File: src/rtl/riscv_multicycle_ctrl.sv
// riscv_multicycle_ctrl
//   Multicycle RV32I control FSM. It steps each instruction through fetch,
//   decode, execute, memory and writeback states, and drives the datapath
//   mux selects and write strobes. It stalls on the mem_ready handshake,
//   flags illegal opcodes, and counts retired instructions.
// Ports:
//   clk, reset      - clock; synchronous active-high reset
//   opcode          - instr[6:0] from the instruction register
//   mem_ready       - memory access completes this cycle
//   PCUpdate, Branch, RegWrite, MemWrite, IRWrite - write strobes
//   AdrSrc, ResultSrc, ALUSrcA, ALUSrcB, ALUOp, ImmSrc - datapath selects
//   illegal_instr   - one-cycle pulse in TRAP
//   state_o         - current state code (debug)
//   instret         - retired-instruction count
module riscv_multicycle_ctrl #(
  parameter bit MEM_HANDSHAKE = 1'b1,
  parameter bit ILLEGAL_TRAP  = 1'b1,
  parameter int CNT_W         = 32
) (
  input  logic             clk,
  input  logic             reset,
  input  logic [6:0]       opcode,
  input  logic             mem_ready,
  output logic             PCUpdate,
  output logic             Branch,
  output logic             RegWrite,
  output logic             MemWrite,
  output logic             IRWrite,
  output logic             AdrSrc,
  output logic [1:0]       ResultSrc,
  output logic [1:0]       ALUSrcA,
  output logic [1:0]       ALUSrcB,
  output logic [1:0]       ALUOp,
  output logic [2:0]       ImmSrc,
  output logic             illegal_instr,
  output logic [3:0]       state_o,
  output logic [CNT_W-1:0] instret
);

  localparam logic [6:0] OP_R     = 7'b0110011;
  localparam logic [6:0] OP_IMM   = 7'b0010011;
  localparam logic [6:0] OP_LOAD  = 7'b0000011;
  localparam logic [6:0] OP_JALR  = 7'b1100111;
  localparam logic [6:0] OP_STORE = 7'b0100011;
  localparam logic [6:0] OP_BR    = 7'b1100011;
  localparam logic [6:0] OP_LUI   = 7'b0110111;
  localparam logic [6:0] OP_AUIPC = 7'b0010111;
  localparam logic [6:0] OP_JAL   = 7'b1101111;

  typedef enum logic [3:0] {
    S_FETCH    = 4'd0,
    S_DECODE   = 4'd1,
    S_MEMADR   = 4'd2,
    S_MEMREAD  = 4'd3,
    S_MEMWB    = 4'd4,
    S_MEMWRITE = 4'd5,
    S_EXECR    = 4'd6,
    S_EXECI    = 4'd7,
    S_ALUWB    = 4'd8,
    S_BRANCH   = 4'd9,
    S_JAL      = 4'd10,
    S_JALR     = 4'd11,
    S_LUI      = 4'd12,
    S_TRAP     = 4'd13
  } state_t;

  state_t           state_q, state_d;
  logic [CNT_W-1:0] instret_q, instret_d;
  logic             ready, retire;
  logic             pc_upd, br, rw, mw, irw, ill;

  // Without the handshake every memory access completes in one cycle.
  assign ready   = mem_ready | ~MEM_HANDSHAKE;
  assign state_o = state_q;
  assign instret = instret_q;

  always_ff @(posedge clk) begin
    if (reset) begin
      state_q   <= S_FETCH;
      instret_q <= '0;
    end else begin
      state_q   <= state_d;
      instret_q <= instret_d;
    end
  end

  always_comb begin
    state_d   = state_q;
    retire    = 1'b0;
    pc_upd    = 1'b0;
    br        = 1'b0;
    rw        = 1'b0;
    mw        = 1'b0;
    irw       = 1'b0;
    ill       = 1'b0;
    AdrSrc    = 1'b0;
    ResultSrc = 2'b00;
    ALUSrcA   = 2'b00;
    ALUSrcB   = 2'b00;
    ALUOp     = 2'b00;
    case (state_q)
      S_FETCH: begin
        ALUSrcB   = 2'b10;
        ResultSrc = 2'b10;
        if (ready) begin
          irw     = 1'b1;
          pc_upd  = 1'b1;
          state_d = S_DECODE;
        end
      end
      S_DECODE: begin
        // OldPC+imm lands in ALUOut for branch/JAL/AUIPC targets.
        ALUSrcA = 2'b01;
        ALUSrcB = 2'b01;
        case (opcode)
          OP_LOAD, OP_STORE: state_d = S_MEMADR;
          OP_R:              state_d = S_EXECR;
          OP_IMM:            state_d = S_EXECI;
          OP_BR:             state_d = S_BRANCH;
          OP_JAL:            state_d = S_JAL;
          OP_JALR:           state_d = S_JALR;
          OP_LUI:            state_d = S_LUI;
          OP_AUIPC:          state_d = S_ALUWB;
          default: begin
            if (ILLEGAL_TRAP) begin
              state_d = S_TRAP;
            end else begin
              // Unknown opcode retires as a NOP.
              state_d = S_FETCH;
              retire  = 1'b1;
            end
          end
        endcase
      end
      S_MEMADR: begin
        ALUSrcA = 2'b10;
        ALUSrcB = 2'b01;
        state_d = (opcode == OP_STORE) ? S_MEMWRITE : S_MEMREAD;
      end
      S_MEMREAD: begin
        AdrSrc = 1'b1;
        if (ready) state_d = S_MEMWB;
      end
      S_MEMWB: begin
        ResultSrc = 2'b01;
        rw        = 1'b1;
        state_d   = S_FETCH;
        retire    = 1'b1;
      end
      S_MEMWRITE: begin
        // The write strobe is held through every wait cycle.
        AdrSrc = 1'b1;
        mw     = 1'b1;
        if (ready) begin
          state_d = S_FETCH;
          retire  = 1'b1;
        end
      end
      S_EXECR: begin
        ALUSrcA = 2'b10;
        ALUOp   = 2'b10;
        state_d = S_ALUWB;
      end
      S_EXECI: begin
        ALUSrcA = 2'b10;
        ALUSrcB = 2'b01;
        ALUOp   = 2'b10;
        state_d = S_ALUWB;
      end
      S_ALUWB: begin
        rw      = 1'b1;
        state_d = S_FETCH;
        retire  = 1'b1;
      end
      S_BRANCH: begin
        ALUSrcA = 2'b10;
        ALUOp   = 2'b01;
        br      = 1'b1;
        state_d = S_FETCH;
        retire  = 1'b1;
      end
      S_JAL: begin
        // The PC takes the target from ALUOut; the ALU forms OldPC+4 as the link value.
        ALUSrcA = 2'b01;
        ALUSrcB = 2'b10;
        pc_upd  = 1'b1;
        state_d = S_ALUWB;
      end
      S_JALR: begin
        ALUSrcA = 2'b10;
        ALUSrcB = 2'b01;
        state_d = S_JAL;
      end
      S_LUI: begin
        ResultSrc = 2'b11;
        rw        = 1'b1;
        state_d   = S_FETCH;
        retire    = 1'b1;
      end
      S_TRAP: begin
        ill     = 1'b1;
        state_d = S_FETCH;
      end
      default: state_d = S_FETCH;
    endcase
  end

  always_comb begin
    instret_d = instret_q + {{(CNT_W-1){1'b0}}, retire};
  end

  // Strobes are suppressed for the whole reset cycle, not just after the edge.
  always_comb begin
    PCUpdate      = pc_upd & ~reset;
    Branch        = br     & ~reset;
    RegWrite      = rw     & ~reset;
    MemWrite      = mw     & ~reset;
    IRWrite       = irw    & ~reset;
    illegal_instr = ill    & ~reset;
  end

  always_comb begin
    case (opcode)
      OP_LOAD, OP_IMM, OP_JALR: ImmSrc = 3'b000;
      OP_STORE:                 ImmSrc = 3'b001;
      OP_BR:                    ImmSrc = 3'b010;
      OP_JAL:                   ImmSrc = 3'b011;
      OP_LUI, OP_AUIPC:         ImmSrc = 3'b100;
      default:                  ImmSrc = 3'b000;
    endcase
  end

endmodule

File: config.mk
export PLATFORM = ihp-sg13g2
export DESIGN_NAME = riscv_multicycle_ctrl
export DESIGN_NICKNAME = d
export VERILOG_FILES = /design/src/rtl/riscv_multicycle_ctrl.sv
export SDC_FILE = /design/constraint.sdc
export NUM_CORES = 1
export LEC_CHECK = 0
export ABC_AREA = 1
export BUFFER_PORTS_ARGS = -buffer_cell sg13g2_buf_4
export CELL_PAD_IN_SITES_DETAIL_PLACEMENT = 0
export CELL_PAD_IN_SITES_GLOBAL_PLACEMENT = 1
export CORE_ASPECT_RATIO = 1.4
export CORE_MARGIN = 24
export CORE_UTILIZATION = 39
export CTS_BUF_LIST = sg13g2_buf_8 sg13g2_buf_16
export DETAILED_ROUTE_END_ITERATION = 10
export GPL_TIMING_DRIVEN = 0
export HOLD_SLACK_MARGIN = 0.08
export PLACE_DENSITY = 0.91
export SLEW_MARGIN = 40
export SYNTH_ARGS = -nofsm -noshare
export SYNTH_HDL_FRONTEND = slang
export SYNTH_SLANG_ARGS = --single-unit
File: constraint.sdc
create_clock -name clk -period 4.63 [get_ports clk]
set_clock_uncertainty 0.1 [all_clocks]
set_input_delay 0.926 -clock clk [delete_from_list [all_inputs] [get_ports clk]]
set_output_delay 0.926 -clock clk [all_outputs]
set_load 0.02 [all_outputs]
==> run_summary.xml, run 1 <==
<?xml version="1.0" encoding="UTF-8"?>
<metrics>
  <group name="placed_design">
    <metric name="place.gp.congestion" unit="">0.504</metric>
    <metric name="pre_cts_ws" unit="ps">992</metric>
    <metric name="dp.cells" unit="">366</metric>
    <metric name="count_of_buffers_from_port_buffering" unit="">63</metric>
    <metric name="post_dp_cell_area" unit="um^2">4820</metric>
    <metric name="place.detailed.hpwl" unit="mm">6.55</metric>
  </group>
  <group name="finish">
    <metric name="insertedDiodeCount" unit="">0</metric>
    <metric name="post_route_cells_drive_above_1_share" unit="">0.245</metric>
    <metric name="postLayoutCellArea" unit="um^2">5050</metric>
    <metric name="stdcell_count" unit="">379</metric>
    <metric name="nets_final" unit="">387</metric>
    <metric name="sequential_cell_area" unit="um^2">1760</metric>
    <metric name="multiInputGateArea" unit="um^2">1540</metric>
    <metric name="n_fill_cell" unit="">511</metric>
    <metric name="area_growth" unit="%">39.5</metric>
    <metric name="finalCoreUtilization" unit="">0.568</metric>
  </group>
  <group name="critical_path">
    <metric name="crit_chain" unit="">buf_4 -&gt; nand2_2 -&gt; nand2_2 -&gt; nand4_1 -&gt; nor3_2 -&gt; nand4_1 -&gt; nor3_2 -&gt; nand4_1 -&gt; nor3_2 -&gt; nand3_1 -&gt; nor3_2 -&gt; nand3_1 -&gt; nor3_2 -&gt; nand3_1 -&gt; nor3_2 -&gt; nand2_2 -&gt; nand2b_2 -&gt; nor2b_2</metric>
    <metric name="crit-reg2reg-launch" unit="">state_o[0]</metric>
    <metric name="cpMostUsedCell" unit="">sg13g2_nor3_2</metric>
    <metric name="critical_path_arrival" unit="ps">3400</metric>
    <metric name="startpoint_type" unit="">primary input</metric>
    <metric name="stage_delay_of_the_slowest_cell_on_the_critical_path" unit="ps">220</metric>
    <metric name="cp_max_fo" unit="">5</metric>
    <metric name="crit_path_end_kind" unit="">register</metric>
    <metric name="worst_setup_path_startpoint" unit="">mem_ready</metric>
    <metric name="count_of_buffering_cells_on_the_critical_path_with_inverters_included" unit="">1</metric>
    <metric name="cp.required" unit="ps">4580</metric>
    <metric name="path_delay_family" unit="">simple AND/OR/NAND/NOR gates</metric>
    <metric name="timing.critical_path.slowest_stage_cell" unit="">sg13g2_nand4_1</metric>
    <metric name="path_class" unit="">in2reg</metric>
  </group>
  <group name="die">
    <metric name="floorplan.initialDensity" unit="">0.407</metric>
    <metric name="floorplan.die_area" unit="um^2">21000</metric>
    <metric name="die_w" unit="um">129</metric>
    <metric name="floorplan.die.height" unit="um">162</metric>
    <metric name="design.core.area" unit="um^2">8890</metric>
    <metric name="tap-cell-count" unit="">0</metric>
    <metric name="fp-row-count" unit="">29</metric>
    <metric name="top_level_ports" unit="">64</metric>
  </group>
  <group name="global_route">
    <metric name="via_count_of_the_first_global_routing_pass" unit="">1890</metric>
    <metric name="antenna_found_initial" unit="">0</metric>
    <metric name="grt_remaining_overflow" unit="">0</metric>
    <metric name="grt_first_pass_wirelength" unit="mm">12.1</metric>
    <metric name="grt_start_max_net_pins" unit="">9</metric>
    <metric name="globalRouteTotalUtil" unit="">0.0525</metric>
  </group>
  <group name="clock_tree">
    <metric name="clk_latency" unit="ps">170</metric>
    <metric name="clkSlewWorstSetupHoldPaths" unit="ps">30</metric>
    <metric name="postCtsSetupBuffers" unit="">0</metric>
    <metric name="clock_tree.root_cell" unit="">sg13g2_buf_8</metric>
    <metric name="post_cts_resize_count" unit="">0</metric>
    <metric name="ctsHtreeMaxLevel" unit="">3</metric>
    <metric name="clk_path_buf_depth" unit="">2</metric>
    <metric name="clock_sinks" unit="">36</metric>
    <metric name="tritoncts" unit="">built</metric>
    <metric name="cts_made_buffers" unit="">9</metric>
    <metric name="cts_hold_repair.buffers" unit="">0</metric>
  </group>
  <group name="power_and_ir_drop">
    <metric name="pwr-share-seq" unit="">0.545</metric>
    <metric name="comb_power_share" unit="">0.178</metric>
    <metric name="switchingPower" unit="mW">0.178</metric>
    <metric name="p_per_area" unit="nW/um^2">162</metric>
    <metric name="vdd_ir_drop_max" unit="V">0.000892</metric>
    <metric name="power.leakage" unit="nW">268</metric>
    <metric name="swShare" unit="">0.217</metric>
    <metric name="intPower" unit="mW">0.643</metric>
    <metric name="power.share.clock" unit="">0.277</metric>
  </group>
  <group name="synthesis">
    <metric name="synth_area_per_cell" unit="um^2">13.7</metric>
    <metric name="ys_seq_elements" unit="">36</metric>
    <metric name="synth_top_cell_area_share" unit="">0.487</metric>
    <metric name="syn_area" unit="um^2">3620</metric>
    <metric name="ys_top_cells_by_area" unit="">sg13g2_dfrbpq_1, sg13g2_nor2_1, sg13g2_nor3_1, sg13g2_inv_1, sg13g2_nand2_1</metric>
    <metric name="synth.largest_area_cell" unit="">sg13g2_dfrbpq_1</metric>
    <metric name="synthesis.yosys.warnings" unit="">1</metric>
    <metric name="synth_cells" unit="">264</metric>
    <metric name="synth_flop_cell" unit="">sg13g2_dfrbpq_1</metric>
    <metric name="seq_area_frac_synth" unit="">0.487</metric>
    <metric name="post-synth-top-count-cell" unit="">sg13g2_nor2_1</metric>
    <metric name="yosysUniqueCellTypes" unit="">25</metric>
    <metric name="synth_top_cells_by_count" unit="">sg13g2_nor2_1, sg13g2_inv_1, sg13g2_dfrbpq_1, sg13g2_nor3_1, sg13g2_nand2_1</metric>
  </group>
  <group name="hold_path">
    <metric name="hold_start" unit="">instret[30]</metric>
    <metric name="hp_class" unit="">reg2reg</metric>
  </group>
  <group name="sta">
    <metric name="timing_worst_slew_pin_value" unit="ps">234</metric>
    <metric name="setup_tns" unit="ps">0</metric>
    <metric name="final.setup.worst_slack" unit="ps">1170</metric>
    <metric name="final.min_clock_period" unit="ps">3460</metric>
    <metric name="rsz0062_at_grt" unit="">false</metric>
    <metric name="slew_headroom" unit="">0.907</metric>
    <metric name="timing.fmax" unit="MHz">289</metric>
    <metric name="setup_viol" unit="">0</metric>
    <metric name="number_of_max_fanout_violations_in_the_final_report" unit="">0</metric>
    <metric name="hold_viol_final" unit="">0</metric>
    <metric name="fin_crit_sh" unit="">0.747</metric>
    <metric name="finalMaxSlewViolations" unit="">0</metric>
  </group>
  <group name="routing">
    <metric name="highest-signal-layer" unit="">Metal4</metric>
    <metric name="ant_nets" unit="">0</metric>
    <metric name="routedWlPerCell" unit="um">20.2</metric>
    <metric name="route.vias.total" unit="">1875</metric>
    <metric name="detail_route.wirelength" unit="mm">7.66</metric>
    <metric name="dr.first_iter.drc_count" unit="">124</metric>
    <metric name="route.detailed.drc" unit="">0</metric>
    <metric name="routed_length_on_metal4" unit="um">77</metric>
    <metric name="drtPass1Iterations" unit="">4</metric>
    <metric name="metal3RoutedLength" unit="mm">3.26</metric>
    <metric name="post_drt_via_cell_ratio" unit="">4.95</metric>
    <metric name="metal2_length" unit="mm">4.32</metric>
  </group>
  <group name="run_status">
    <metric name="run_status" unit="">finished, final reports clean</metric>
  </group>
  <group name="job">
    <metric name="maxCapViolCount" unit="">0</metric>
  </group>
</metrics>
==> path summary, 6_finish.rpt <==
kind	endpoint	slack, ps	cells after the start
setup / recovery	instret[29]	1170	18
hold reg to reg	instret[30]	200	2
setup reg to reg	instret[29]	1500	19
hold / removal	instret[30]	200	2
==> flip-flops by register name, summed over array words and instances (netlist names) <==
signal and count:
instret 32, state_o 4
==> layer usage <==
metal	global-route usage	vias to the layer above
Metal5	0	-
Metal4	0	0
Metal3	0.0817	19
Metal2	0.133	787
Metal1	-	1069
==> worst min-delay path: stages (launching register included) <==
cell and delay (ps):
sg13g2_dfrbpq_1 180, sg13g2_a21oi_1 50, sg13g2_nor2_1 30
==> cells by family after synthesis <==
logic type / count (synthesis) / share of synthesized area
AOI/OAI and AO/OA: 16 / 0.0461
other: 1 / 0.00200
and+or+nand+nor: 157 / 0.380
DFF: 36 / 0.487
buffers and inverters: 54 / 0.0856
==> placed cells by master (no fill, tap or decap), types with 6 or more instances in the layout <==
master           netlist  layout
sg13g2_buf_4           0      63
sg13g2_inv_1          47      51
sg13g2_nor2_1         50      50
sg13g2_dfrbpq_1       36      36
sg13g2_tiehi           1      36
sg13g2_nor3_1         35      35
sg13g2_nand2_1        30      30
sg13g2_nand4_1         9       9
sg13g2_buf_8           0       9
sg13g2_buf_1           4       8
sg13g2_nand2_2         7       7
sg13g2_nand3_1         7       7
sg13g2_a21oi_1         6       6
sg13g2_nor3_2          6       6
==> layout make-up <==
cell class              count  share of cell area
clock inverters             4             0.00431
multi-input cells         173               0.305
clock buffers               9              0.0420
plain buffers               4             0.00574
inverters                  50              0.0556
repair buffers             67               0.187
tie cells                  36              0.0517
flip-flops and latches     36               0.349
==> through the flow <==
stage          total power, mW  hold WS, ps
6_report                 0.821          198
5_1_grt                  0.857          227
4_1_cts                  0.830          201
3_5_place_dp             0.600          194
3_3_place_gp             0.598          194
2_1_floorplan            0.530          230
==> power groups by stage <==
| stage | registers (mW) | logic (mW) | clock network (mW) |
|---|---|---|---|
| final | 0.448 | 0.146 | 0.227 |
| after global routing | 0.449 | 0.163 | 0.245 |
| after CTS | 0.448 | 0.149 | 0.233 |
| after detailed placement | 0.452 | 0.149 | 0 |
| after global placement | 0.451 | 0.147 | 0 |
| after floorplan | 0.455 | 0.0749 | 0 |
Note: power is estimated with default switching activity, not from simulation.
==> run 2: changes to the inputs <==
- clock period: 4.63 -> 3.57 ns (I/O delays scaled with it)
==> run_summary.xml, run 2 (synthesized netlist as in run 1, its figures left out) <==
<?xml version="1.0" encoding="UTF-8"?>
<metrics>
  <group name="routing">
    <metric name="detail_route.wirelength" unit="mm">7.70</metric>
    <metric name="ant_nets" unit="">0</metric>
    <metric name="route.detailed.drc" unit="">0</metric>
    <metric name="dr.first_iter.drc_count" unit="">142</metric>
    <metric name="routedWlPerCell" unit="um">20.3</metric>
    <metric name="post_drt_via_cell_ratio" unit="">4.95</metric>
    <metric name="drtPass1Iterations" unit="">4</metric>
    <metric name="route.vias.total" unit="">1880</metric>
  </group>
  <group name="critical_path">
    <metric name="crit_path_end_kind" unit="">register</metric>
    <metric name="cpMostUsedCell" unit="">sg13g2_nor3_2</metric>
    <metric name="startpoint_type" unit="">primary input</metric>
    <metric name="timing.critical_path.slowest_stage_cell" unit="">sg13g2_nand4_1</metric>
    <metric name="crit_chain" unit="">buf_4 -&gt; nand2_2 -&gt; nand2_2 -&gt; nand4_1 -&gt; nor3_2 -&gt; nand4_1 -&gt; nor3_2 -&gt; nand4_1 -&gt; buf_2 -&gt; nor3_2 -&gt; nand3_1 -&gt; nor3_2 -&gt; nand3_1 -&gt; nor3_2 -&gt; nand3_1 -&gt; nor3_2 -&gt; nand2_2 -&gt; nand2b_2 -&gt; nor2b_2</metric>
    <metric name="path_class" unit="">in2reg</metric>
    <metric name="cp_max_fo" unit="">5</metric>
    <metric name="cp.required" unit="ps">3520</metric>
    <metric name="stage_delay_of_the_slowest_cell_on_the_critical_path" unit="ps">210</metric>
    <metric name="critical_path_arrival" unit="ps">3180</metric>
  </group>
  <group name="finish">
    <metric name="stdcell_count" unit="">380</metric>
    <metric name="insertedDiodeCount" unit="">0</metric>
    <metric name="n_fill_cell" unit="">511</metric>
    <metric name="nets_final" unit="">388</metric>
    <metric name="final_common_cell" unit="">sg13g2_buf_4</metric>
    <metric name="largest_register_ffs" unit="">32</metric>
    <metric name="layout_common_cells" unit="">sg13g2_buf_4, sg13g2_inv_1, sg13g2_nor2_1</metric>
    <metric name="area_growth" unit="%">39.8</metric>
    <metric name="postLayoutCellArea" unit="um^2">5060</metric>
    <metric name="post_route_cells_drive_above_1_share" unit="">0.247</metric>
    <metric name="finalCoreUtilization" unit="">0.569</metric>
  </group>
  <group name="global_route">
    <metric name="globalRouteTotalUtil" unit="">0.0525</metric>
    <metric name="via_count_of_the_first_global_routing_pass" unit="">1890</metric>
    <metric name="grt_first_pass_wirelength" unit="mm">12.1</metric>
    <metric name="grt_start_max_net_pins" unit="">9</metric>
    <metric name="antenna_found_initial" unit="">0</metric>
    <metric name="grt_remaining_overflow" unit="">0</metric>
  </group>
  <group name="sta">
    <metric name="setup_tns" unit="ps">0</metric>
    <metric name="fin_crit_sh" unit="">0.906</metric>
    <metric name="number_of_max_fanout_violations_in_the_final_report" unit="">0</metric>
    <metric name="hold_viol_final" unit="">0</metric>
    <metric name="finalMaxSlewViolations" unit="">0</metric>
    <metric name="rsz0062_at_grt" unit="">false</metric>
    <metric name="final.min_clock_period" unit="ps">3230</metric>
    <metric name="timing_worst_slew_pin_value" unit="ps">232</metric>
    <metric name="setup_viol" unit="">0</metric>
    <metric name="slew_headroom" unit="">0.908</metric>
    <metric name="timing.fmax" unit="MHz">309</metric>
  </group>
  <group name="job">
    <metric name="maxCapViolCount" unit="">0</metric>
  </group>
  <group name="die">
    <metric name="tap-cell-count" unit="">0</metric>
    <metric name="fp-row-count" unit="">29</metric>
    <metric name="floorplan.die.height" unit="um">162</metric>
    <metric name="design.core.area" unit="um^2">8890</metric>
    <metric name="die_w" unit="um">129</metric>
    <metric name="floorplan.die_area" unit="um^2">21000</metric>
    <metric name="top_level_ports" unit="">64</metric>
    <metric name="floorplan.initialDensity" unit="">0.407</metric>
  </group>
  <group name="power_and_ir_drop">
    <metric name="p_per_area" unit="nW/um^2">210</metric>
    <metric name="finalPower" unit="mW">1.07</metric>
    <metric name="power.leakage" unit="nW">267</metric>
    <metric name="vdd_ir_drop_max" unit="V">0.00116</metric>
  </group>
  <group name="placed_design">
    <metric name="post_dp_cell_area" unit="um^2">4820</metric>
    <metric name="place.detailed.hpwl" unit="mm">6.55</metric>
    <metric name="place.gp.congestion" unit="">0.504</metric>
    <metric name="dp.cells" unit="">366</metric>
    <metric name="count_of_buffers_from_port_buffering" unit="">63</metric>
  </group>
  <group name="clock_tree">
    <metric name="cts_hold_repair.buffers" unit="">0</metric>
    <metric name="clk_latency" unit="ps">170</metric>
    <metric name="tritoncts" unit="">built</metric>
    <metric name="cts_made_buffers" unit="">9</metric>
    <metric name="clkSlewWorstSetupHoldPaths" unit="ps">30</metric>
    <metric name="clock_tree.root_cell" unit="">sg13g2_buf_8</metric>
    <metric name="clock_sinks" unit="">36</metric>
    <metric name="post_cts_resize_count" unit="">0</metric>
    <metric name="clk_path_buf_depth" unit="">2</metric>
    <metric name="ctsHtreeMaxLevel" unit="">3</metric>
  </group>
  <group name="hold_path">
    <metric name="hp_class" unit="">reg2reg</metric>
  </group>
  <group name="run_status">
    <metric name="run_status" unit="">finished, final reports clean</metric>
  </group>
</metrics>
run 2: changes by cell type in the layout (fill, tap and decap cells not counted):
cell and change:
sg13g2_buf_2 +1
run 2: path summary, 6_finish.rpt:
| check | startpoint | endpoint | slack (ps) | depth (start not counted) |
|---|---|---|---|---|
| setup / recovery | mem_ready | instret[29] | 340 | 19 |
| hold / removal | instret[30] | instret[30] | 200 | 2 |
| setup reg to reg | state_o[0] | instret[29] | 450 | 20 |
| hold reg to reg | instret[30] | instret[30] | 200 | 2 |
run 2: area by class of cell:
cell class | instances | area, um^2 | area share
tie cells | 36 | 261 | 0.0516
clock buffers | 9 | 212 | 0.0419
plain buffers | 4 | 29.0 | 0.00573
multi-input cells | 173 | 1540 | 0.305
clock inverters | 4 | 21.8 | 0.00430
flip-flops and latches | 36 | 1760 | 0.348
repair buffers | 68 | 953 | 0.188
inverters | 50 | 281 | 0.0555
run 2: power by group:
group | switching, mW | internal (mW) | total, mW
Clock | 0.107 | 0.188 | 0.295
Sequential | 0.0135 | 0.567 | 0.581
Combinational | 0.112 | 0.0781 | 0.190
Total | 0.232 | 0.833 | 1.07
run 2: per-layer routing:
layer	part of all wire	global-route usage	vias up	wire [um]
Metal1	-	-	1072	-
Metal4	0.010	0	0	77
Metal3	0.42	0.0817	19	3260
Metal2	0.57	0.133	789	4360
Metal5	0	0	-	0
run 2: through the flow:
stage	setup WS, ps	hold slack [ps]
after floorplan	654	230
after global placement	179	194
after detailed placement	144	194
after CTS	316	201
after global routing	33.9	227
final	336	198
run 2: worst max-delay path: cells and delay by family:
| kind | cells | cell delay (ps) |
|---|---|---|
| buffers and inverters | 2 | 190 |
| AND/OR/NAND/NOR | 17 | 2270 |
run 2: repair_timing:
action / 4_1_cts / 5_1_grt
endpoints found under the setup margin: 0 / 1
endpoints found under the hold margin: 0 / 0
setup buffers: 0 / 1
==> run 3: changes to the inputs <==
- ABC_AREA: 1 -> unset
- GPL_TIMING_DRIVEN: 0 -> unset
- PLACE_DENSITY: 0.91 -> 0.87
==> run_summary.xml, run 3 <==
<?xml version="1.0" encoding="UTF-8"?>
<metrics>
  <group name="run_status">
    <metric name="run_status" unit="">finished, final reports clean</metric>
  </group>
  <group name="clock_tree">
    <metric name="clock_tree.root_cell" unit="">sg13g2_buf_8</metric>
    <metric name="clk_latency" unit="ps">170</metric>
    <metric name="clkSlewWorstSetupHoldPaths" unit="ps">30</metric>
    <metric name="cts_hold_repair.buffers" unit="">0</metric>
    <metric name="tritoncts" unit="">built</metric>
    <metric name="postCtsSetupBuffers" unit="">0</metric>
    <metric name="clk_path_buf_depth" unit="">2</metric>
    <metric name="post_cts_resize_count" unit="">0</metric>
    <metric name="ctsHtreeMaxLevel" unit="">3</metric>
    <metric name="cts_made_buffers" unit="">9</metric>
    <metric name="clock_sinks" unit="">36</metric>
  </group>
  <group name="synthesis">
    <metric name="synthesis.yosys.warnings" unit="">1</metric>
    <metric name="ys_seq_elements" unit="">36</metric>
    <metric name="synth_top_cells_by_count" unit="">sg13g2_dfrbpq_1, sg13g2_nor2_1, sg13g2_o21ai_1, sg13g2_a21oi_1, sg13g2_nand2_1</metric>
    <metric name="ys_top_cells_by_area" unit="">sg13g2_dfrbpq_1, sg13g2_o21ai_1, sg13g2_nor2_1, sg13g2_a21oi_1, sg13g2_or3_1</metric>
    <metric name="synth_area_per_cell" unit="um^2">14.7</metric>
    <metric name="synth_top_cell_area_share" unit="">0.398</metric>
    <metric name="synth_cells" unit="">302</metric>
    <metric name="yosysUniqueCellTypes" unit="">31</metric>
    <metric name="syn_area" unit="um^2">4430</metric>
    <metric name="synth_flop_cell" unit="">sg13g2_dfrbpq_1</metric>
    <metric name="synth.largest_area_cell" unit="">sg13g2_dfrbpq_1</metric>
    <metric name="seq_area_frac_synth" unit="">0.398</metric>
    <metric name="post-synth-top-count-cell" unit="">sg13g2_dfrbpq_1</metric>
  </group>
  <group name="critical_path">
    <metric name="startpoint_type" unit="">primary input</metric>
    <metric name="timing.critical_path.slowest_stage_cell" unit="">sg13g2_nand3b_1</metric>
    <metric name="critical_path_arrival" unit="ps">1410</metric>
    <metric name="crit_chain" unit="">buf_4 -&gt; nand3b_1 -&gt; nand3b_1 -&gt; a21oi_1 -&gt; buf_4</metric>
    <metric name="cp.required" unit="ps">2760</metric>
    <metric name="reg2reg_slack" unit="ps">1700</metric>
    <metric name="cp_max_fo" unit="">4</metric>
    <metric name="crit_path_end_kind" unit="">output pin</metric>
    <metric name="stage_delay_of_the_slowest_cell_on_the_critical_path" unit="ps">220</metric>
    <metric name="crit-reg2reg-launch" unit="">state_o[3]</metric>
    <metric name="path_class" unit="">in2out</metric>
    <metric name="worst_setup_path_startpoint" unit="">opcode[2]</metric>
  </group>
  <group name="die">
    <metric name="fp-row-count" unit="">32</metric>
    <metric name="die_w" unit="um">138</metric>
    <metric name="tap-cell-count" unit="">0</metric>
    <metric name="floorplan.initialDensity" unit="">0.408</metric>
    <metric name="floorplan.die.height" unit="um">174</metric>
    <metric name="top_level_ports" unit="">64</metric>
    <metric name="floorplan.die_area" unit="um^2">24000</metric>
    <metric name="design.core.area" unit="um^2">10900</metric>
  </group>
  <group name="global_route">
    <metric name="globalRouteTotalUtil" unit="">0.0579</metric>
    <metric name="antenna_found_initial" unit="">0</metric>
    <metric name="via_count_of_the_first_global_routing_pass" unit="">2368</metric>
    <metric name="grt_start_max_net_pins" unit="">9</metric>
    <metric name="grt_first_pass_wirelength" unit="mm">15.8</metric>
    <metric name="grt_remaining_overflow" unit="">0</metric>
  </group>
  <group name="sta">
    <metric name="fin_worst_hold_slack" unit="ps">233</metric>
    <metric name="setup_viol" unit="">0</metric>
    <metric name="slew_headroom" unit="">0.829</metric>
    <metric name="number_of_max_fanout_violations_in_the_final_report" unit="">0</metric>
    <metric name="final.min_clock_period" unit="ps">2220</metric>
    <metric name="finalMaxSlewViolations" unit="">0</metric>
    <metric name="hold_viol_final" unit="">0</metric>
    <metric name="fin_crit_sh" unit="">0.623</metric>
    <metric name="rsz0062_at_grt" unit="">false</metric>
    <metric name="timing_worst_slew_pin_value" unit="ps">429</metric>
    <metric name="setup_tns" unit="ps">0</metric>
    <metric name="timing.fmax" unit="MHz">450</metric>
  </group>
  <group name="routing">
    <metric name="route.vias.total" unit="">2410</metric>
    <metric name="post_drt_via_cell_ratio" unit="">5.81</metric>
    <metric name="detail_route.wirelength" unit="mm">9.93</metric>
    <metric name="routedWlPerCell" unit="um">23.9</metric>
    <metric name="route.detailed.drc" unit="">0</metric>
    <metric name="drtPass1Iterations" unit="">4</metric>
    <metric name="ant_nets" unit="">0</metric>
    <metric name="dr.first_iter.drc_count" unit="">164</metric>
  </group>
  <group name="power_and_ir_drop">
    <metric name="power.leakage" unit="nW">347</metric>
    <metric name="p_per_area" unit="nW/um^2">223</metric>
    <metric name="vdd_ir_drop_max" unit="V">0.00489</metric>
  </group>
  <group name="finish">
    <metric name="insertedDiodeCount" unit="">0</metric>
    <metric name="final_common_cell" unit="">sg13g2_buf_4</metric>
    <metric name="nets_final" unit="">423</metric>
    <metric name="area_growth" unit="%">31.0</metric>
    <metric name="postLayoutCellArea" unit="um^2">5810</metric>
    <metric name="layout_common_cells" unit="">sg13g2_buf_4, sg13g2_dfrbpq_1, sg13g2_tiehi</metric>
    <metric name="post_route_cells_drive_above_1_share" unit="">0.181</metric>
    <metric name="n_fill_cell" unit="">634</metric>
    <metric name="largest_register_ffs" unit="">32</metric>
    <metric name="finalCoreUtilization" unit="">0.535</metric>
  </group>
  <group name="placed_design">
    <metric name="post_dp_cell_area" unit="um^2">5570</metric>
    <metric name="count_of_buffers_from_port_buffering" unit="">63</metric>
    <metric name="place.detailed.hpwl" unit="mm">8.02</metric>
    <metric name="place.gp.congestion" unit="">0.529</metric>
  </group>
  <group name="job">
    <metric name="maxCapViolCount" unit="">0</metric>
  </group>
  <group name="hold_path">
    <metric name="hold_start" unit="">instret[26]</metric>
    <metric name="hp_class" unit="">reg2reg</metric>
  </group>
</metrics>
-- run 3: cell count changes after synthesis, sizes merged, moves of 7 or more --
cell   delta
mux2      +7
xor2     +11
or4       +8
nand3     +8
o21ai    +19
and2     +10
buf      +17
nor4      +9
or3      +13
nor3     -30
inv      -36
nand2    -21
nor2     -25
a21oi    +14
-- run 3: kinds of logic (layout without fill, tap and decap cells) --
logic type             after synthesis  count (layout)  share of synthesized area
AO/OA/AOI/OAI                       49              49                      0.105
AND/OR/NAND/NOR                    158             158                      0.353
other                                1              36                    0.00164
XOR/XNOR                            16              16                     0.0524
flip-flops                          36              36                      0.398
buffers and inverters               35             113                     0.0614
multiplexers                         7               7                     0.0287
-- run 3: critical path, delay by kind of cell --
kind	cells	cell delay, ps
and+or+nand+nor	2	380
buffers and inverters	2	200
AOI/OAI and AO/OA	1	120
-- run 3: final timing paths --
path            endpoint  depth (start not counted)
min          instret[26]                          2
max reg2reg  instret[15]                          6
max            ImmSrc[0]                          5
min reg2reg  instret[26]                          2
-- run 3: where the power goes --
group | internal [mW] | switching, mW
clock | 0.188 | 0.115
sequential | 0.574 | 0.0173
combinational | 0.168 | 0.231
-- run 3: layout make-up --
| type | instances | area [um^2] | area share |
|---|---|---|---|
| Sequential cell | 36 | 1760 | 0.304 |
| Tie cell | 36 | 261 | 0.0450 |
| Clock buffer | 9 | 212 | 0.0366 |
| Timing Repair Buffer | 86 | 1080 | 0.186 |
| Clock inverter | 4 | 21.8 | 0.00375 |
| Multi-Input combinational cell | 230 | 2390 | 0.411 |
| Inverter | 14 | 78.0 | 0.0134 |
-- run 3: stage by stage --
step	cells	worst slack, ps	total power [mW]
4_1_cts	415	1350	1.30
3_3_place_gp	402	1410	0.992
6_report	415	1350	1.29
2_1_floorplan	337	1430	0.852
5_1_grt	415	1270	1.37
3_5_place_dp	402	1290	0.998
-- run 3: layer usage --
metal / GRT usage / vias to the layer above / part of all wire / wire, um
Metal4: 0 / 0 / 0.034 / 335
Metal2: 0.164 / 1064 / 0.58 / 5720
Metal3: 0.0784 / 57 / 0.39 / 3880
Metal5: 0 / - / 0 / 0
Metal1: - / 1289 / - / -
